$ cat config.mk
export PLATFORM = asap7
export DESIGN_NAME = monopix_readout_seq
export DESIGN_NICKNAME = d
export VERILOG_FILES = /design/src/rtl/monopix_pkg.sv /design/src/rtl/cdc_sync_2ff.sv /design/src/rtl/monopix_readout_seq.sv
export SDC_FILE = /design/constraint.sdc
export NUM_CORES = 1
export LEC_CHECK = 0
export ABC_AREA = 1
export CELL_PAD_IN_SITES_DETAIL_PLACEMENT = 0
export CELL_PAD_IN_SITES_GLOBAL_PLACEMENT = 1
export CORE_ASPECT_RATIO = 1.25
export CORE_MARGIN = 1.5
export CORE_UTILIZATION = 55
export CORNER = BC
export CTS_BUF_LIST = BUFx4_ASAP7_75t_R
export CTS_CLUSTER_SIZE = 12
export DETAILED_ROUTE_END_ITERATION = 10
export DONT_BUFFER_PORTS = 1
export PLACE_DENSITY = 0.95
export SETUP_SLACK_MARGIN = 10.0
export SYNTH_ARGS = -nofsm -noshare
export SYNTH_HDL_FRONTEND = slang
export SYNTH_SLANG_ARGS = --single-unit
$ cat constraint.sdc
# times in ps, capacitances in fF
create_clock -name CLK -period 325 [get_ports CLK]
set_input_delay 32.5 -clock CLK [delete_from_list [all_inputs] [get_ports CLK]]
set_output_delay 32.5 -clock CLK [all_outputs]
set_load 5 [all_outputs]
$ cat src/rtl/monopix_pkg.sv
// Shared types and helpers for the Monopix column-drain readout sequencer.
package monopix_pkg;

  localparam int unsigned COL_W  = 6;
  localparam int unsigned ROW_W  = 8;
  localparam int unsigned LE_W   = 6;
  localparam int unsigned TE_W   = 6;
  localparam int unsigned HIT_W  = COL_W + ROW_W + LE_W + TE_W;
  localparam int unsigned WORD_W = 32;

  typedef enum logic [2:0] {
    ST_IDLE,
    ST_SETUP,
    ST_READ,
    ST_SHIFT,
    ST_PUSH,
    ST_WAIT_ACK,
    ST_SETTLE,
    ST_HOLD
  } state_t;

  typedef struct packed {
    logic [COL_W-1:0] col;
    logic [ROW_W-1:0] row;
    logic [LE_W-1:0]  le;
    logic [TE_W-1:0]  te;
  } hit_t;

  function automatic logic [WORD_W-1:0] pack_word(input hit_t hit);
    return {{(WORD_W - HIT_W){1'b0}}, hit.col, hit.row, hit.le, hit.te};
  endfunction

endpackage

$ cat src/rtl/cdc_sync_2ff.sv
// Two-flop synchroniser for a single asynchronous chip pin.
module cdc_sync_2ff (
  input  logic clk,
  input  logic rst,
  input  logic d,
  output logic q
);

  logic meta;

  always_ff @(posedge clk) begin
    if (rst) begin
      meta <= 1'b0;
      q    <= 1'b0;
    end else begin
      meta <= d;
      q    <= meta;
    end
  end

endmodule

$ cat src/rtl/monopix_readout_seq.sv
// Token-driven FREEZE/READ/CLK_OUT sequencer that deserialises each chip hit
// into one 32-bit word on a valid/ready stream.
module monopix_readout_seq
  import monopix_pkg::*;
#(
  parameter int unsigned DATA_BITS    = 26,
  parameter int unsigned FREEZE_SETUP = 4,
  parameter int unsigned READ_HIGH    = 2,
  parameter int unsigned TOKEN_SETTLE = 6,
  parameter int unsigned FREEZE_HOLD  = 2
) (
  input  logic        CLK,
  input  logic        RST,
  input  logic        ENABLE,
  input  logic        TOKEN,
  input  logic        DATA,
  output logic        FREEZE,
  output logic        READ,
  output logic        CLK_OUT,
  output logic [31:0] WORD_DATA,
  output logic        WORD_VALID,
  input  logic        WORD_READY,
  output logic        BUSY,
  output logic [15:0] HIT_COUNT
);

  localparam int unsigned SHIFT_LEN = 2 * DATA_BITS + 2;
  localparam int unsigned CNT_W =
    $clog2(SHIFT_LEN + FREEZE_SETUP + READ_HIGH + TOKEN_SETTLE + FREEZE_HOLD + 1);

  logic tok_s;
  logic data_s;

  cdc_sync_2ff u_sync_token (
    .clk (CLK),
    .rst (RST),
    .d   (TOKEN),
    .q   (tok_s)
  );

  cdc_sync_2ff u_sync_data (
    .clk (CLK),
    .rst (RST),
    .d   (DATA),
    .q   (data_s)
  );

  state_t             state_q, state_nxt;
  logic [CNT_W-1:0]   cnt_q, cnt_nxt;
  logic               freeze_q, read_q, clk_out_q, clk_out_nxt;
  logic [DATA_BITS-1:0] shreg_q;
  logic [31:0]        word_q;
  logic               valid_q;
  logic [15:0]        hit_count_q;
  logic               load_word, ack, sample_bit;

  // CLK_OUT falls on odd counts; the synchroniser delays the pin by two
  // cycles, so the matching bit is taken two counts later (3, 5, ... 53).
  assign sample_bit = (state_q == ST_SHIFT) && cnt_q[0] && (cnt_q >= CNT_W'(3));

  always_comb begin
    state_nxt   = state_q;
    cnt_nxt     = cnt_q + 1'b1;
    clk_out_nxt = 1'b0;
    load_word   = 1'b0;
    ack         = 1'b0;
    unique case (state_q)
      ST_IDLE: begin
        cnt_nxt = '0;
        if (ENABLE && tok_s) state_nxt = ST_SETUP;
      end
      ST_SETUP: begin
        if (cnt_q == CNT_W'(FREEZE_SETUP - 1)) begin
          state_nxt = ST_READ;
          cnt_nxt   = '0;
        end
      end
      ST_READ: begin
        if (cnt_q == CNT_W'(READ_HIGH - 1)) begin
          state_nxt = ST_SHIFT;
          cnt_nxt   = '0;
        end
      end
      ST_SHIFT: begin
        if (cnt_q < CNT_W'(2 * DATA_BITS)) clk_out_nxt = ~clk_out_q;
        if (cnt_q == CNT_W'(SHIFT_LEN - 1)) begin
          state_nxt = ST_PUSH;
          cnt_nxt   = '0;
        end
      end
      ST_PUSH: begin
        cnt_nxt   = '0;
        load_word = 1'b1;
        state_nxt = ST_WAIT_ACK;
      end
      ST_WAIT_ACK: begin
        cnt_nxt = '0;
        if (WORD_READY) begin
          ack       = 1'b1;
          state_nxt = ST_SETTLE;
        end
      end
      ST_SETTLE: begin
        if (cnt_q == CNT_W'(TOKEN_SETTLE - 1)) begin
          cnt_nxt   = '0;
          state_nxt = (tok_s && ENABLE) ? ST_READ : ST_HOLD;
        end
      end
      ST_HOLD: begin
        if (cnt_q == CNT_W'(FREEZE_HOLD - 1)) begin
          cnt_nxt   = '0;
          state_nxt = ST_IDLE;
        end
      end
      default: begin
        cnt_nxt   = '0;
        state_nxt = ST_IDLE;
      end
    endcase
  end

  // Pin outputs are registered from the next state so the chip never sees
  // decode glitches.
  always_ff @(posedge CLK) begin
    if (RST) begin
      state_q   <= ST_IDLE;
      cnt_q     <= '0;
      freeze_q  <= 1'b0;
      read_q    <= 1'b0;
      clk_out_q <= 1'b0;
    end else begin
      state_q   <= state_nxt;
      cnt_q     <= cnt_nxt;
      freeze_q  <= (state_nxt != ST_IDLE);
      read_q    <= (state_nxt == ST_READ);
      clk_out_q <= clk_out_nxt;
    end
  end

  always_ff @(posedge CLK) begin
    if (RST) begin
      shreg_q     <= '0;
      word_q      <= '0;
      valid_q     <= 1'b0;
      hit_count_q <= '0;
    end else begin
      if (state_q == ST_READ) shreg_q <= '0;
      else if (sample_bit) shreg_q <= {shreg_q[DATA_BITS-2:0], data_s};
      if (load_word) begin
        word_q  <= pack_word(hit_t'(shreg_q));
        valid_q <= 1'b1;
      end
      if (ack) begin
        valid_q <= 1'b0;
        if (hit_count_q != '1) hit_count_q <= hit_count_q + 1'b1;
      end
    end
  end

  assign FREEZE     = freeze_q;
  assign READ       = read_q;
  assign CLK_OUT    = clk_out_q;
  assign WORD_DATA  = word_q;
  assign WORD_VALID = valid_q;
  assign BUSY       = (state_q != ST_IDLE);
  assign HIT_COUNT  = hit_count_q;

endmodule

$ cat asap7_excerpts/config.mk
# From asap7/config.mk (excerpt)
# The design's config.mk overrides what is set with ?=.
export DONT_USE_CELLS          = *x1p*_ASAP7* *xp*_ASAP7*
export DONT_USE_CELLS          += SDF* ICG*
export PLACE_DENSITY ?= 0.60
export MIN_ROUTING_LAYER       ?= M2
export MIN_CLK_ROUTING_LAYER   ?= M4
export MAX_ROUTING_LAYER       ?= M7
$ cat asap7_excerpts/tech.lef
# From asap7/lef/asap7_tech_1x_201209.lef (excerpt)
LAYER M2
  TYPE ROUTING ;
  DIRECTION HORIZONTAL ;
  WIDTH 0.018 ;
  PITCH 0.045 0.036 ;
END M2
LAYER M3
  TYPE ROUTING ;
  DIRECTION VERTICAL ;
  PITCH 0.036 ;
  WIDTH 0.018 ;
END M3
LAYER M4
  TYPE ROUTING ;
  DIRECTION HORIZONTAL ;
  PITCH 0.048 ;
  WIDTH 0.024 ;
END M4
LAYER M5
  TYPE ROUTING ;
  DIRECTION VERTICAL ;
  PITCH 0.048 ;
  WIDTH 0.024 ;
END M5
LAYER M6
  TYPE ROUTING ;
  DIRECTION HORIZONTAL ;
  PITCH 0.064 ;
  WIDTH 0.032 ;
END M6
LAYER M7
  TYPE ROUTING ;
  DIRECTION VERTICAL ;
  PITCH 0.064 ;
  WIDTH 0.032 ;
  TYPE ROUTING ;
  DIRECTION VERTICAL ;
END M7
# From asap7/lef/asap7sc7p5t_28_R_1x_220121a.lef (excerpt)
SITE asap7sc7p5t
  CLASS CORE ;
  SIZE 0.054 BY 0.270 ;
END asap7sc7p5t
$ cat asap7_excerpts/setRC.tcl
# From asap7/setRC.tcl (excerpt)
# Resistance in kohm and capacitance in fF, per um of wire. Final timing uses extracted values instead.
set_layer_rc -layer M2 -resistance 4.62311E-02 -capacitance 1.84542E-01
set_layer_rc -layer M3 -resistance 3.63251E-02 -capacitance 1.53955E-01
set_layer_rc -layer M4 -resistance 2.03083E-02 -capacitance 1.89434E-01
set_layer_rc -layer M5 -resistance 1.93005E-02 -capacitance 1.71593E-01
set_layer_rc -layer M6 -resistance 1.18619E-02 -capacitance 1.76146E-01
set_layer_rc -layer M7 -resistance 1.25311E-02 -capacitance 1.47030E-01
set_wire_rc -signal -resistance 3.23151E-02 -capacitance 1.73323E-01
set_wire_rc -clock -resistance 5.13971E-02 -capacitance 1.44549E-01
$ cat asap7_excerpts/cells.lib
/* Parts of the Liberty data used for synthesis and timing (excerpt, values as in the source).
   Cells: for some kinds of gate, the type with the most total area after synthesis of run 1. Some
   cells of the worst setup path after synthesis of run 1 are included. Delay tables are given for
   some arcs of that path, cut to the rows and columns near its slews and loads. Where several
   tables fit an arc's edges, the slowest sets its delay; tables that set no delay on this path are
   left out. The other tables are samples, cut to their first index points. Units and nominal
   conditions, the same in each file, are given once. Other cells, attributes and tables are
   omitted. */
/* asap7/lib/NLDM/asap7sc7p5t_AO_RVT_FF_nldm_211120.lib.gz */
library (asap7sc7p5t_AO_RVT_FF_nldm_211120) {
  delay_model : table_lookup;
  capacitive_load_unit (1,ff);
  leakage_power_unit : "1pW";
  time_unit : "1ps";
  voltage_unit : "1V";
  nom_temperature : 0;
  nom_voltage : 0.77;
  operating_conditions (PVT_0P77V_0C) {
    process : 1;
    temperature : 0;
    voltage : 0.77;
  }
  lu_table_template (delay_template_7x7_x1) {
    variable_1 : input_net_transition;
    variable_2 : total_output_net_capacitance;
  }
  cell (AOI21x1_ASAP7_75t_R) {
    area : 0.11664;
    leakage_power () {
      value : 80.7926;
    }
    pin (Y) {
      direction : output;
      function : "(!A1 * !B) + (!A2 * !B)";
      timing () {
        related_pin : "A2";
        timing_sense : negative_unate;
        timing_type : combinational;
        cell_rise (delay_template_7x7_x1) {
          index_1 ("5, 10, 20");
          index_2 ("0.36, 0.72");
          values ( \
            "6.61904, 7.57595", \
            "7.76555, 8.77546", \
            "9.39493, 10.5845" \
          );
        }
      }
    }
    pin (A1) {
      direction : input;
      capacitance : 1.23979;
    }
    pin (A2) {
      direction : input;
      capacitance : 1.08977;
    }
    pin (B) {
      direction : input;
      capacitance : 1.24162;
    }
  }
}
/* asap7/lib/NLDM/asap7sc7p5t_INVBUF_RVT_FF_nldm_220122.lib.gz */
library (asap7sc7p5t_INVBUF_RVT_FF_nldm_211120) {
  lu_table_template (delay_template_7x7_x1) {
    variable_1 : input_net_transition;
    variable_2 : total_output_net_capacitance;
  }
  cell (BUFx4f_ASAP7_75t_R) {
    area : 0.11664;
    pin (Y) {
      direction : output;
      function : "A";
      timing () {
        related_pin : "A";
        timing_sense : positive_unate;
        timing_type : combinational;
        cell_fall (delay_template_7x7_x1) {
          index_1 ("10, 20");
          index_2 ("5.76, 11.52, 23.04");
          values ( \
            "16.6978, 20.4654, 27.4395", \
            "19.7144, 23.497, 30.4303" \
          );
        }
      }
    }
    pin (A) {
      direction : input;
      capacitance : 1.08995;
    }
  }
  cell (INVx2_ASAP7_75t_R) {
    area : 0.05832;
    pin (Y) {
      direction : output;
      function : "!A";
      timing () {
        related_pin : "A";
        timing_sense : negative_unate;
        timing_type : combinational;
        cell_fall (delay_template_7x7_x1) {
          index_1 ("20, 40");
          index_2 ("1.44, 2.88");
          values ( \
            "7.02784, 9.84565", \
            "8.81972, 12.6278" \
          );
        }
      }
    }
    pin (A) {
      direction : input;
      capacitance : 1.32045;
    }
  }
  cell (INVx4_ASAP7_75t_R) {
    area : 0.08748;
    pin (Y) {
      direction : output;
      function : "!A";
      timing () {
        related_pin : "A";
        timing_sense : negative_unate;
        timing_type : combinational;
        cell_fall (delay_template_7x7_x1) {
          index_1 ("20, 40, 80");
          index_2 ("2.88, 5.76, 11.52, 23.04");
          values ( \
            "7.1301, 9.94438, 14.2799, 21.2275", \
            "8.92144, 12.7233, 18.5092, 27.2137", \
            "11.0377, 16.0549, 23.7121, 35.4565" \
          );
        }
      }
    }
    pin (A) {
      direction : input;
      capacitance : 2.5933;
    }
  }
}
/* asap7/lib/NLDM/asap7sc7p5t_OA_RVT_FF_nldm_211120.lib.gz */
library (asap7sc7p5t_OA_RVT_FF_nldm_211120) {
  lu_table_template (delay_template_7x7_x1) {
    variable_1 : input_net_transition;
    variable_2 : total_output_net_capacitance;
  }
  power_lut_template (power_template_7x7_x1) {
    variable_1 : input_transition_time;
    variable_2 : total_output_net_capacitance;
  }
  cell (OA21x2_ASAP7_75t_R) {
    area : 0.10206;
    leakage_power () {
      value : 118.393;
    }
    pin (Y) {
      direction : output;
      function : "(A1 * B) + (A2 * B)";
      timing () {
        related_pin : "B";
        timing_sense : positive_unate;
        timing_type : combinational;
        when : "(A1 * !A2)";
        cell_rise (delay_template_7x7_x1) {
          index_1 ("10, 20, 40");
          index_2 ("1.44, 2.88");
          values ( \
            "17.1387, 19.688", \
            "18.9316, 21.4773", \
            "21.713, 24.3251" \
          );
        }
      }
      internal_power () {
        related_pin : "B";
        when : "(!A1 * A2)";
        rise_power (power_template_7x7_x1) {
          index_1 ("5, 10");
          index_2 ("1.44, 2.88");
          values ( \
            "0.2211, 0.231332", \
            "0.215092, 0.224645" \
          );
        }
      }
    }
    pin (A1) {
      direction : input;
      capacitance : 0.618357;
    }
    pin (A2) {
      direction : input;
      capacitance : 0.64849;
    }
    pin (B) {
      direction : input;
      capacitance : 0.636321;
    }
  }
}
/* asap7/lib/NLDM/asap7sc7p5t_SIMPLE_RVT_FF_nldm_211120.lib.gz */
library (asap7sc7p5t_SIMPLE_RVT_FF_nldm_250407) {
  lu_table_template (delay_template_7x7) {
    variable_1 : input_net_transition;
    variable_2 : total_output_net_capacitance;
  }
  cell (NAND3x2_ASAP7_75t_R) {
    area : 0.2916;
    pin (Y) {
      direction : output;
      function : "(!A) + (!B) + (!C)";
      timing () {
        related_pin : "B";
        timing_sense : negative_unate;
        timing_type : combinational;
        cell_rise (delay_template_7x7) {
          index_1 ("10, 20, 40");
          index_2 ("2.88, 5.76, 11.52");
          values ( \
            "13.1191, 17.1879, 25.0688", \
            "16.4455, 20.5428, 28.4469", \
            "21.7182, 26.8286, 35.367" \
          );
        }
      }
    }
    pin (A) {
      direction : input;
      capacitance : 2.8911;
    }
    pin (B) {
      direction : input;
      capacitance : 2.82094;
    }
    pin (C) {
      direction : input;
      capacitance : 2.6173;
    }
  }
}
/* asap7/lib/NLDM/asap7sc7p5t_SEQ_RVT_FF_nldm_220123.lib */
library (asap7sc7p5t_SEQ_RVT_FF_nldm_220123) {
  lu_table_template (delay_template_7x7) {
    variable_1 : input_net_transition;
    variable_2 : total_output_net_capacitance;
  }
  power_lut_template (passive_power_template_7x1) {
    variable_1 : input_transition_time;
  }
  cell (DFFHQNx1_ASAP7_75t_R) {
    area : 0.2916;
    leakage_power () {
      value : 150.698;
    }
    pin (QN) {
      direction : output;
      function : "IQN";
      timing () {
        related_pin : "CLK";
        timing_sense : non_unate;
        timing_type : rising_edge;
        cell_rise (delay_template_7x7) {
          index_1 ("5, 10");
          index_2 ("5.76, 11.52");
          values ( \
            "51.6495, 67.6078", \
            "53.2093, 69.1807" \
          );
        }
      }
    }
    pin (CLK) {
      direction : input;
      capacitance : 0.52201;
      internal_power () {
        when : "(!D * !QN)";
        fall_power (passive_power_template_7x1) {
          index_1 ("5, 10");
          values ( \
            "0.729938, 0.724046" \
          );
        }
      }
    }
    pin (D) {
      direction : input;
      capacitance : 0.62135;
    }
    ff (IQN,IQNN) {
      clocked_on : "CLK";
      next_state : "!D";
    }
  }
}
* Yosys cells after proc, flatten, opt, wreduce, memory -nomap -nowiden
Index checks and enable logic that the tools add are counted.
** Cells by class
- $add $sub $neg :: 2
- Mux-type cells :: 17
- Bitwise logic cells :: 3
- Reduce and logical (&&, ||, !) cells :: 12
- Magnitude comparators :: 2
- Equal/unequal tests :: 13
** Operators with widths (number)
- 7-bit case mux with 5 select lines :: 1
- 7-bit two-way mux :: 4
- 3-bit two-way mux :: 8
- 3-bit case mux with 8 select lines :: 1
- 16-bit by 1-bit adder with 16-bit output (second input constant) :: 1
- 16-bit inequality test (second input constant) :: 1
- 3-bit equality test (second input constant) :: 4
- 3-bit by 2-bit equality test with 1-bit output (second input constant) :: 3
- 7-bit by 1-bit adder with 7-bit output (second input constant) :: 1
- 7-bit by 1-bit equality test with 1-bit output (second input constant) :: 1
- 7-bit by 2-bit equality test with 1-bit output (second input constant) :: 1
- 7-bit by 3-bit equality test with 1-bit output (second input constant) :: 1
- 7-bit by 6-bit equality test with 1-bit output (second input constant) :: 1
- 7-bit by 2-bit >= comparator with 1-bit output (second input constant) :: 1
- 7-bit by 6-bit < comparator with 1-bit output (second input constant) :: 1
- 3-bit nonzero test :: 2
- 2-bit OR reduction :: 3
- 3-bit OR reduction :: 2
- 3-bit by 1-bit equality test with 1-bit output (second input constant) :: 1
- 1-bit logical AND :: 3
- 3-bit zero test :: 1
- 1-bit two-way mux :: 3
- 1-bit inverter :: 3
- 2-bit AND reduction :: 1
** Word-level totals
- Register bits :: 86
- Input port bits :: 6

* Logic depth before layout (Yosys ltp)
Gate-level depths: netlist of run 1.
- Depth in word-level cells :: 5
- Mapped depth :: 10

* Hierarchy
A second synthesis of run 1 with hierarchy kept.
** Second synthesis, totals
- Cells, all modules :: 505
- Area, all modules :: 64.283 um^2
** Modules (own cells, without submodules)
- monopix_readout_seq :: sequential area each 23.911 um^2, times used 1, cells each 493, area each 62.330 um^2
- cdc_sync_2ff :: sequential area each 0.583 um^2, times used 2, cells each 6, area each 0.977 um^2

* Least setup slack after synthesis of run 1
OpenSTA, ideal clock, no wires.
- Path kind :: register to register
- Start :: register state_q[1]
- End :: register shreg_q[21]
- Library setup time :: 15.0 ps
- Buffers on the path :: 2
- Arrival time :: 179.2 ps
- Slack :: 130.8 ps
- Stages on the path, launching flop included :: 9
- Required time :: 310.0 ps
- Cells stage by stage :: DFFHQNx1 -> INVx4 -> NAND3x2 -> INVx2 -> OA211x2 -> BUFx4f -> BUFx4f -> AOI21x1 -> OA21x2
** Between the ends
- Word-level cells in the longest chain between the ends :: 3
- Elaborated cells between the ends (all ways) :: 5
** RTL lines
- from (decl) :: line monopix_readout_seq.sv:48 : state_t state_q, state_nxt;
- from (signal assigned) :: line monopix_readout_seq.sv:132 : state_q <= state_nxt;
- 3-bit by 2-bit equality test with 1-bit output :: line monopix_readout_seq.sv:59 : assign sample_bit = (state_q == ST_SHIFT) && cnt_q[0] && (cnt_q >= CNT_W'(3));
- 1-bit logical AND (2 in a row) :: line monopix_readout_seq.sv:59
- to (signal assigned) :: line monopix_readout_seq.sv:148 : else if (sample_bit) shreg_q <= {shreg_q[DATA_BITS-2:0], data_s};
- to (decl) :: line monopix_readout_seq.sv:51 : logic [DATA_BITS-1:0] shreg_q;
Parallel ways exist; a longest one is shown, timed or not.
A chain may end at the register's enable or synchronous reset.

* Worst setup path after layout of run 1
- Start :: register state_q[2]
- End :: register shreg_q[23]
Same word-level chain as after synthesis.

* The excerpt's cells in the synthesized netlist of run 1
** Instances and area
- DFFHQNx1 :: number 86, total area 25.078 um^2
- OA21x2 :: number 81, total area 8.267 um^2
- AOI21x1 :: number 53, total area 6.182 um^2
- NAND3x2 :: number 4, total area 1.166 um^2
- BUFx4f :: number 4, total area 0.467 um^2
- INVx2 :: number 8, total area 0.467 um^2
- INVx4 :: number 1, total area 0.087 um^2
- types not in the excerpt (24) :: number 270, total area 22.861 um^2
- total :: number 507, total area 64.575 um^2

* Slew, load and delay along the worst setup path after synthesis of run 1
OpenSTA, ideal clock, no wires.
** Start of the path
- Path kind :: register to register
- Launch clock arrival :: 0.0 ps
** Arc by arc
- DFFHQNx1 :: pins CLK->QN, transitions rise->rise, slew at the input 0.0 ps, fanout 6, load capacitance 6.62 fF, cell delay 52.5 ps, output arrival 52.5 ps
- INVx4 :: pins A->Y, transitions rise->fall, slew at the input 46.8 ps, fanout 4, load capacitance 6.24 fF, cell delay 13.8 ps, output arrival 66.3 ps
- NAND3x2 :: pins B->Y, transitions fall->rise, slew at the input 17.5 ps, fanout 3, load capacitance 3.21 fF, cell delay 16.1 ps, output arrival 82.4 ps
- INVx2 :: pins A->Y, transitions rise->fall, slew at the input 21.1 ps, fanout 2, load capacitance 1.52 fF, cell delay 7.3 ps, output arrival 89.6 ps
- OA211x2 :: pins C->Y, transitions fall->fall, slew at the input 8.6 ps, fanout 1, load capacitance 1.09 fF, cell delay 27.5 ps, output arrival 117.2 ps
- BUFx4f :: pins A->Y, transitions fall->fall, slew at the input 10.4 ps, fanout 7, load capacitance 7.32 fF, cell delay 17.8 ps, output arrival 135.0 ps
- BUFx4f :: pins A->Y, transitions fall->fall, slew at the input 12.4 ps, fanout 10, load capacitance 8.25 fF, cell delay 19.1 ps, output arrival 154.1 ps
- AOI21x1 :: pins A2->Y, transitions fall->rise, slew at the input 13.6 ps, fanout 1, load capacitance 0.64 fF, cell delay 9.2 ps, output arrival 163.2 ps
- OA21x2 :: pins B->Y, transitions rise->rise, slew at the input 11.4 ps, fanout 1, load capacitance 0.62 fF, cell delay 15.9 ps, output arrival 179.2 ps
** At the end point
- Arrival time :: 179.2 ps
- Required time :: 310.0 ps
- Slack :: 130.8 ps

==> results of run 1 <==
[area by class of cell]
| type | count | area share |
|---|---|---|
| flip-flops and latches | 86 | 0.376 |
| tie cells | 6 | 0.00394 |
| inverters | 103 | 0.0704 |
| clock inverters | 4 | 0.00459 |
| well taps | 88 | 0.0385 |
| repair buffers | 12 | 0.0153 |
| multi-input cells | 283 | 0.473 |
| clock buffers | 12 | 0.0184 |
[cells by family (layout without fill, tap and decap cells)]
group                     after synthesis  in the layout
xor gates and xnor gates                7              7
DFF                                    86             86
and+or+nand+nor                       111            111
buffers and inverters                 137            131
AOI/OAI and AO/OA                     165            165
other                                   1              6
[cells in the mapped netlist]
master	number
AND2x2	16
AND3x1	9
AND4x1	1
AO21x1	11
AOI21x1	53
AOI221x1	1
BUFx2	18
BUFx3	4
BUFx4f	4
BUFx5	1
BUFx6f	7
DFFHQNx1	86
INVx1	93
INVx2	8
INVx3	1
INVx4	1
NAND2x1	21
NAND2x2	1
NAND3x1	14
NAND3x2	4
NOR2x1	31
NOR2x2	5
NOR3x1	3
NOR3x2	2
OA211x2	2
OA21x2	81
OAI21x1	17
OR2x2	2
OR3x1	2
TIELOx1	1
XOR2x2	7
[per-stage QoR]
stage / utilization / instances / hold WS [ps]
floorplan: - / 512 / 32.8
global placement: 0.563 / 572 / 30.2
detailed placement: 0.563 / 572 / 29.7
CTS: 0.580 / 594 / 4.38
global route: 0.580 / 594 / 2.97
finish: 0.580 / 594 / 5.53
[routing by layer]
| metal | vias to the layer above | GRT usage | wire length [µm] |
|---|---|---|---|
| M2 | 2078 | 0.140 | 392 |
| M6 | 0 | 0 | 0 |
| M1 | 1567 | - | - |
| M7 | - | 0 | 0 |
| M5 | 0 | 0.0205 | 36 |
| M4 | 37 | 0.0305 | 93 |
| M3 | 158 | 0.136 | 506 |
[power breakdown]
group          total (mW)  internal (mW)  switching [mW]
Combinational      0.0278        0.00864          0.0191
Sequential          0.398          0.397        0.000886
Clock               0.235         0.0946           0.140
[path summary, 6_finish.rpt]
kind | to | slack, ps | cells past startpoint
worst max-delay path | shreg_q[23] | 99 | 6
worst max register to register | shreg_q[23] | 99 | 6
worst min-delay path | u_sync_token.meta | 6 | 3
worst min register to register | u_sync_data.q | 34 | 1
[state kept, by name, indices dropped and copies added (netlist names)]
| register | cells |
|---|---|
| u_sync_data.meta | 1 |
| state_q | 3 |
| cnt_q | 7 |
| WORD_VALID | 1 |
| u_sync_token.q | 1 |
| shreg_q | 26 |
| WORD_DATA | 26 |
| READ | 1 |
| HIT_COUNT | 16 |
| u_sync_data.q | 1 |
| FREEZE | 1 |
| u_sync_token.meta | 1 |
| CLK_OUT | 1 |
[critical path, stage by stage (launching register included)]
cell	delay (ps)
DFFHQNx1	67
NAND3x2	31
INVx2	9
OA211x2	43
BUFx6f	26
AOI21x1	13
OA21x2	18
[cells in the final DEF (no fill, tap or decap), types with 3 or more instances in the layout]
master,instances
AO21x1,11
NAND3x1,14
NAND3x2,4
INVx1,93
AOI21x1,53
OAI21x1,17
OA21x2,81
XOR2x2,7
NOR2x1,31
AND3x1,9
INVx2,10
NOR3x1,3
AND2x2,16
BUFx2,6
NAND2x1,21
DFFHQNx1,86
NOR2x2,5
TIELOx1,6
BUFx4,12
BUFx3,5
==> metrics.csv, run 1 <==
metric;value;unit
outcome;complete, no violations;
Post-DRT Antenna Nets;0;
Inserted Clock Buffers;9;
Setup Crit Path Kind;register to register;
Critical path origin;state_q[2];
vias in the first global route;3689;
largest family of logic cells by synthesized area;compound AO/OA/AOI/OAI gates;
Power Total;0.661;mW
HP Class;input port to register;
sequential area share after synthesis;0.388;
PortBufs;0;
#FFs+latches synth;86;
setup ws final;98.6;ps
Die H;15.1;µm
crit start category;register;
largest area contributor in the netlist;DFFHQNx1;
unrepaired setup endpoints after global routing;false;
worst skew pair latency;49;ps
PwrDens;9910;nW/µm²
slew margin rel.;0.587;
max cap viols;0;
largest cells by area after synthesis;DFFHQNx1, OA21x2, AOI21x1, INVx1, NOR2x1;
total grt overflow;0;
Final period util;0.697;
synthesized-area fraction occupied by adder cells;0;
drt first pass iters;3;
area occupied by multi-input gates;31.5;µm²
setup bufs post-CTS;0;
FF/Latch Area;25.1;µm²
Syn Inst Count;507;
worst r2r src;state_q[2];
HPWL after detailed placement;741;µm
worst slew pin tran;132;ps
DR vias/cell;6.46;
Area Overhead vs Synth;3.21;%
DRC violations left;0;
Mean Syn Cell Area;0.127;µm²
drt total wl;1030;µm
cts hold-fix bufs;6;
Area after DPL;64.7;µm²
share of the synthesized area in the top cell type;0.388;
FP Rows;44;
post-synthesis simple-gate area fraction;0.194;
min cycle time layout;226;ps
hold_sp;TOKEN;
unique cell type count in the Yosys netlist;31;
CTS HTree Levels;3;
fmax;4420;MHz
DP Worst Slack;101;ps
Starting Density;0.562;
Mapped Area;64.6;µm²
ratio of cells with drive above 1 in the final layout;0.312;
crit end category;register;
design area;66.6;µm²
antenna cells;0;
post-CTS sizing;0;
largest net degree at the start of global routing;28;
post-synthesis xor/xnor area fraction;0.0174;
Slew Limit Fails;0;
routed via count;3840;
RD Place Congestion;0.520;
first-pass GRT wire length;1720;µm
I/O pin count;59;
Max FO, Critical Path;26;
Final TNS setup;0;ps
Layout fillers;605;
DR WL/cell;1.73;µm
clock-pin slew of the registers on the worst-case setup and hold paths;20;ps
P_leak;42.5;nW
clock skew;4.10;ps
Max Buffers Root-to-Sink;2;
Critical Path AT;266;ps
final hold violations;0;
buffer type at the clock tree root;BUFx4;
CTS tree;built;
initial drt markers;70;
Syn. warnings;1;
GRT Overall Usage;0.0673;
maximum VDD drop;0.00396;V
DIE WIDTH;12.7;µm
nets;507;
final setup fails;0;
# clock sinks;86;
area fraction in compound gates after synthesis;0.276;
Req. time, crit path;365;ps
Core ar.;115;µm²
die footprint;192;µm²
Power figures use the tool's default switching activity.
==> run 2, diff against run 1 <==
--- a/config.mk
+++ b/config.mk
@@ -10,13 +10,13 @@
 export CELL_PAD_IN_SITES_GLOBAL_PLACEMENT = 1
 export CORE_ASPECT_RATIO = 1.25
 export CORE_MARGIN = 1.5
-export CORE_UTILIZATION = 55
+export CORE_UTILIZATION = 51
 export CORNER = BC
 export CTS_BUF_LIST = BUFx4_ASAP7_75t_R
 export CTS_CLUSTER_SIZE = 12
 export DETAILED_ROUTE_END_ITERATION = 10
 export DONT_BUFFER_PORTS = 1
-export PLACE_DENSITY = 0.95
+export PLACE_DENSITY = 0.9
 export SETUP_SLACK_MARGIN = 10.0
 export SYNTH_ARGS = -nofsm -noshare
 export SYNTH_HDL_FRONTEND = slang
==> constraint.sdc (replaced) <==
# times in ps, capacitances in fF
create_clock -name CLK -period 220 [get_ports CLK]
set_input_delay 22 -clock CLK [delete_from_list [all_inputs] [get_ports CLK]]
set_output_delay 22 -clock CLK [all_outputs]
set_load 5 [all_outputs]
==> run 2 against run 1 <==
Clock-buffer cell count decreased by 3. Sequential share of layout area decreased by 1.0 points. Clock power increased by 46%. Final cell count increased by 3.9%. Clock skew decreased by 0.70 ps. First-iteration DRC count increased by 73%. Total power increased by 48%. Flip-flop and latch count unchanged. Worst hold slack got worse by 2.8 ps. Design area increased by 2.7%. Utilization decreased by 3.2 points. Critical path depth increased by 1.
==> metrics.csv, run 2 (synthesized netlist as in run 1, its figures left out) <==
metric;value;unit
GRT Overall Usage;0.0641;
Max FO, Critical Path;7;
design area;68.5;µm²
clock skew;3.40;ps
unrepaired setup endpoints after global routing;false;
commonest non-fill, non-tap cells in the layout;INVx1, DFFHQNx1, OA21x2;
outcome;complete, no violations;
max cap viols;0;
hold_sp;ENABLE;
largest net degree at the start of global routing;32;
nets;526;
DR vias/cell;6.24;
clock-pin slew of the registers on the worst-case setup and hold paths;21;ps
final hold violations;0;
worst skew pair latency;49;ps
Die H;15.6;µm
vias in the first global route;3757;
Inserted Clock Buffers;9;
post-CTS sizing;0;
Req. time, crit path;258;ps
slew margin rel.;0.732;
ratio of cells with drive above 1 in the final layout;0.337;
# clock sinks;86;
final setup fails;0;
routed via count;3850;
Post-DRT Antenna Nets;0;
FP Rows;46;
die footprint;204;µm²
routed wl M3;516;µm
Final TNS setup;0;ps
Critical path origin;HIT_COUNT[0];
PwrDens;14200;nW/µm²
DIE WIDTH;13.1;µm
Setup Crit Path Kind;register to register;
worst slew pin tran;85.8;ps
RD Place Congestion;0.498;
fmax;4950;MHz
Starting Density;0.518;
CTS tree;built;
min cycle time layout;202;ps
crit start category;register;
maximum VDD drop;0.00461;V
I/O pin count;59;
first-pass GRT wire length;1710;µm
HPWL after detailed placement;755;µm
HP Class;input port to register;
non-filler cells in the finished layout;617;
crit end category;register;
WHS;2.71;ps
P_leak;44.7;nW
CTS HTree Levels;3;
DR WL/cell;1.67;µm
initial drt markers;121;
Core ar.;125;µm²
worst r2r src;HIT_COUNT[0];
most common cell after layout, fill and taps aside;INVx1;
wire length on M2;389;µm
antenna cells;0;
total grt overflow;0;
Area Overhead vs Synth;6.03;%
Critical Path AT;240;ps
post-placement cell count;590;
Max Buffers Root-to-Sink;2;
Slew Limit Fails;0;
DRC violations left;0;
Area after DPL;66.1;µm²
Routed M4 length;95;µm
drt total wl;1030;µm
final core utilization;0.549;
drt first pass iters;2;
PortBufs;0;
Final period util;0.918;
buffer type at the clock tree root;BUFx4;
## run 2: cell count changes in the layout (fill, tap and decap cells not counted), sizes merged
| cell | before | now |
|---|---|---|
| BUF | 24 | 40 |
| INV | 107 | 110 |
## run 2: final timing paths
kind / slack [ps] / to / cells after the start
min reg2reg: 33 / u_sync_token.q / 1
max: 18 / HIT_COUNT[7] / 7
max reg2reg: 18 / HIT_COUNT[7] / 7
min: 3 / state_q[0] / 4
## run 2: area by class of cell
cell class,count,area (µm²)
Tie cell,6,0.262
Tap cell,92,2.68
Timing Repair Buffer,31,2.73
Inverter,103,4.69
Sequential cell,86,25.1
Clock inverter,7,0.612
Fill cell,696,56.3
Clock buffer,9,0.919
Multi-Input combinational cell,283,31.5
## run 2: stage by stage
step / power (mW) / setup slack (ps)
6_report: 0.975 / 18.0
5_1_grt: 0.998 / 12.4
4_1_cts: 0.981 / 19.6
3_5_place_dp: 0.649 / 19.8
3_3_place_gp: 0.648 / 23.3
2_1_floorplan: 0.652 / 25.8
## run 2: worst max-delay path, stage by stage (launching register included)
cell,delay [ps]
DFFHQNx1,63
NOR3x2,22
NAND3x2,22
NOR3x2,18
NAND3x2,15
BUFx3,26
NAND3x1,11
AOI21x1,10
## run 2: repair_timing
action / 4_1_cts / 5_1_grt
setup buffers: 0 / 0
hold endpoints to repair: 22 / 0
hold buffers: 11 / 0
## run 2: per-layer routing
metal  global-route usage  part of all wire  up-vias
M1                      -                 -     1605
M2                  0.133              0.38     2058
M3                  0.133              0.50      143
M4                 0.0277             0.092       44
M5                 0.0177             0.028        0
M6                      0                 0        0
M7                      0                 0        -
## run 2: where the power goes
| group | total (mW) | switching, mW | internal [mW] |
|---|---|---|---|
| clock network | 0.343 | 0.225 | 0.119 |
| logic | 0.0445 | 0.0294 | 0.0151 |
| registers | 0.588 | 0.00109 | 0.586 |
| total | 0.975 | 0.255 | 0.720 |
==> run 3, diff against run 2 <==
--- a/config.mk
+++ b/config.mk
@@ -10,13 +10,14 @@
 export CELL_PAD_IN_SITES_GLOBAL_PLACEMENT = 1
 export CORE_ASPECT_RATIO = 1.25
 export CORE_MARGIN = 1.5
-export CORE_UTILIZATION = 51
+export CORE_UTILIZATION = 55
 export CORNER = BC
 export CTS_BUF_LIST = BUFx4_ASAP7_75t_R
 export CTS_CLUSTER_SIZE = 12
 export DETAILED_ROUTE_END_ITERATION = 10
 export DONT_BUFFER_PORTS = 1
-export PLACE_DENSITY = 0.9
+export GPL_TIMING_DRIVEN = 0
+export PLACE_DENSITY = 0.95
 export SETUP_SLACK_MARGIN = 10.0
 export SYNTH_ARGS = -nofsm -noshare
 export SYNTH_HDL_FRONTEND = slang
==> constraint.sdc (replaced) <==
# times in ps, capacitances in fF
create_clock -name CLK -period 250 [get_ports CLK]
set_input_delay 25 -clock CLK [delete_from_list [all_inputs] [get_ports CLK]]
set_output_delay 25 -clock CLK [all_outputs]
set_load 2 [all_outputs]
==> run 3 against run 2 <==
Flip-flop and latch count stayed put. Sequential power is 12% lower. Global-route usage is 0.47 points higher. Clock skew is 0.25 ps lower. Die area is 5.8% lower. Final cell count is 1.3% higher. Utilization is 5.6 points higher. Combinational power is 12% lower.
==> metrics.csv, run 3 (synthesized netlist as in run 1, its figures left out) <==
metric;value;unit
outcome;complete, no violations;
first-pass GRT wire length;1740;µm
worst skew pair latency;48;ps
post-placement cell count;600;
P_leak;45.8;nW
crit end category;register;
largest net degree at the start of global routing;15;
Area Overhead vs Synth;7.56;%
HPWL after detailed placement;803;µm
Starting Density;0.562;
Post-DRT Antenna Nets;0;
clock-pin slew of the registers on the worst-case setup and hold paths;20;ps
RD Place Congestion;0.532;
PwrDens;12200;nW/µm²
Critical Path Max Stage Delay;60;ps
final setup fails;0;
slew margin rel.;0.811;
Max Buffers Root-to-Sink;2;
worst r2r src;HIT_COUNT[1];
commonest non-fill, non-tap cells in the layout;INVx1, DFFHQNx1, OA21x2;
drt first pass iters;2;
antenna cells;0;
min cycle time layout;208;ps
Slew Limit Fails;0;
most common cell after layout, fill and taps aside;INVx1;
Area after DPL;67.4;µm²
GRT Overall Usage;0.0688;
DIE WIDTH;12.7;µm
ratio of cells with drive above 1 in the final layout;0.352;
nets;538;
die footprint;192;µm²
total grt overflow;0;
non-filler cells in the finished layout;625;
post-CTS sizing;0;
DR WL/cell;1.67;µm
Core ar.;115;µm²
buffer type at the clock tree root;BUFx4;
fmax;4810;MHz
clock skew;3.15;ps
Die H;15.1;µm
worst reg-to-reg setup slack;42;ps
hold_sp;RST;
Final period util;0.831;
DR vias/cell;6.27;
slowest CP cell;DFFHQNx1;
area occupied by multi-input gates;31.5;µm²
CTS HTree Levels;3;
unrepaired setup endpoints after global routing;false;
DRC violations left;0;
Inserted Clock Buffers;9;
I/O pin count;59;
Critical path origin;HIT_COUNT[1];
Req. time, crit path;286;ps
FP Rows;44;
PortBufs;0;
drt total wl;1040;µm
final hold violations;0;
Critical R2R Capture;HIT_COUNT[6];
maximum VDD drop;0.00388;V
initial drt markers;70;
design area;69.5;µm²
HP Class;input port to register;
Max FO, Critical Path;10;
Setup Crit Path Kind;register to register;
worst slew pin tran;60.4;ps
crit start category;register;
# clock sinks;86;
worst setup path end;HIT_COUNT[6];
Layout fillers;624;
vias in the first global route;3847;
Critical Path AT;244;ps
Final TNS setup;0;ps
R2R depth;7;
max cap viols;0;
FF/Latch Area;25.1;µm²
CTS tree;built;
routed via count;3921;
cell chain of the critical path;NOR3x2 > NAND3x2 > NOR3x2 > NAND3x2 > BUFx6f > NAND3x1 > AOI21x1;
-- run 3: cell types whose count changed in the layout (fill, tap and decap cells not counted), moves of 2 or more --
cell / previous run / this run
INVx2: 9 / 12
BUFx6f: 3 / 7
BUFx2: 11 / 27
BUFx3: 17 / 4
INVx4: 4 / 2
BUFx4f: 0 / 4
-- run 3: routing by layer --
layer	global-route usage	wire, µm	vias up
M7	0	0	-
M6	0	0	0
M5	0.0235	36	0
M4	0.0240	76	43
M3	0.145	528	146
M2	0.140	402	2102
M1	-	-	1630
-- run 3: worst max-delay path, delay by kind of cell, from the launching register on --
kind,cells,cell delay [ps]
AOI/OAI and AO/OA,1,10
buffers and inverters,1,24
DFF,1,60
and+or+nand+nor,5,97
-- run 3: repair_timing --
action                                  in CTS  in global routing
endpoints found under the setup margin       0                  0
setup buffers                                0                  0
hold endpoints to repair                     8                  0
hold buffers                                 9                  0
-- run 3: area by class of cell --
class / instances / share of cell area
flip-flops and latches: 86 / 0.361
tie cells: 6 / 0.00378
clock buffers: 9 / 0.0132
well taps: 88 / 0.0369
multi-input cells: 283 / 0.453
plain buffers: 34 / 0.0470
repair buffers: 9 / 0.00945
inverters: 103 / 0.0676
clock inverters: 7 / 0.00756
-- run 3: worst min path at each step --
stage / endpoint / slack (ps) / cells after the start
finish: CLK_OUT / 2 / 4
CTS: CLK_OUT / 0.6 / 4
floorplan: u_sync_data.meta / 27 / 1
detailed placement: u_sync_token.meta / 27 / 1
global route: CLK_OUT / 2 / 4
global placement: u_sync_token.meta / 27 / 1
-- run 3: where the power goes --
| part | internal, mW | switching (mW) | leakage (nW) |
|---|---|---|---|
| Clock | 0.101 | 0.188 | 1.04 |
| Combinational | 0.0154 | 0.0237 | 30.6 |
| Sequential | 0.517 | 0.00113 | 14.2 |
| Total | 0.632 | 0.212 | 45.8 |
-- run 3: metrics by stage --
stage	total power [mW]	setup slack, ps	util	hold slack, ps
floorplan	0.571	55.8	-	27.2
global placement	0.574	47.4	0.587	27.3
detailed placement	0.575	45.9	0.587	27.3
CTS	0.848	44.0	0.605	0.593
global route	0.865	31.9	0.605	2.35
finish	0.845	42.1	0.605	1.86
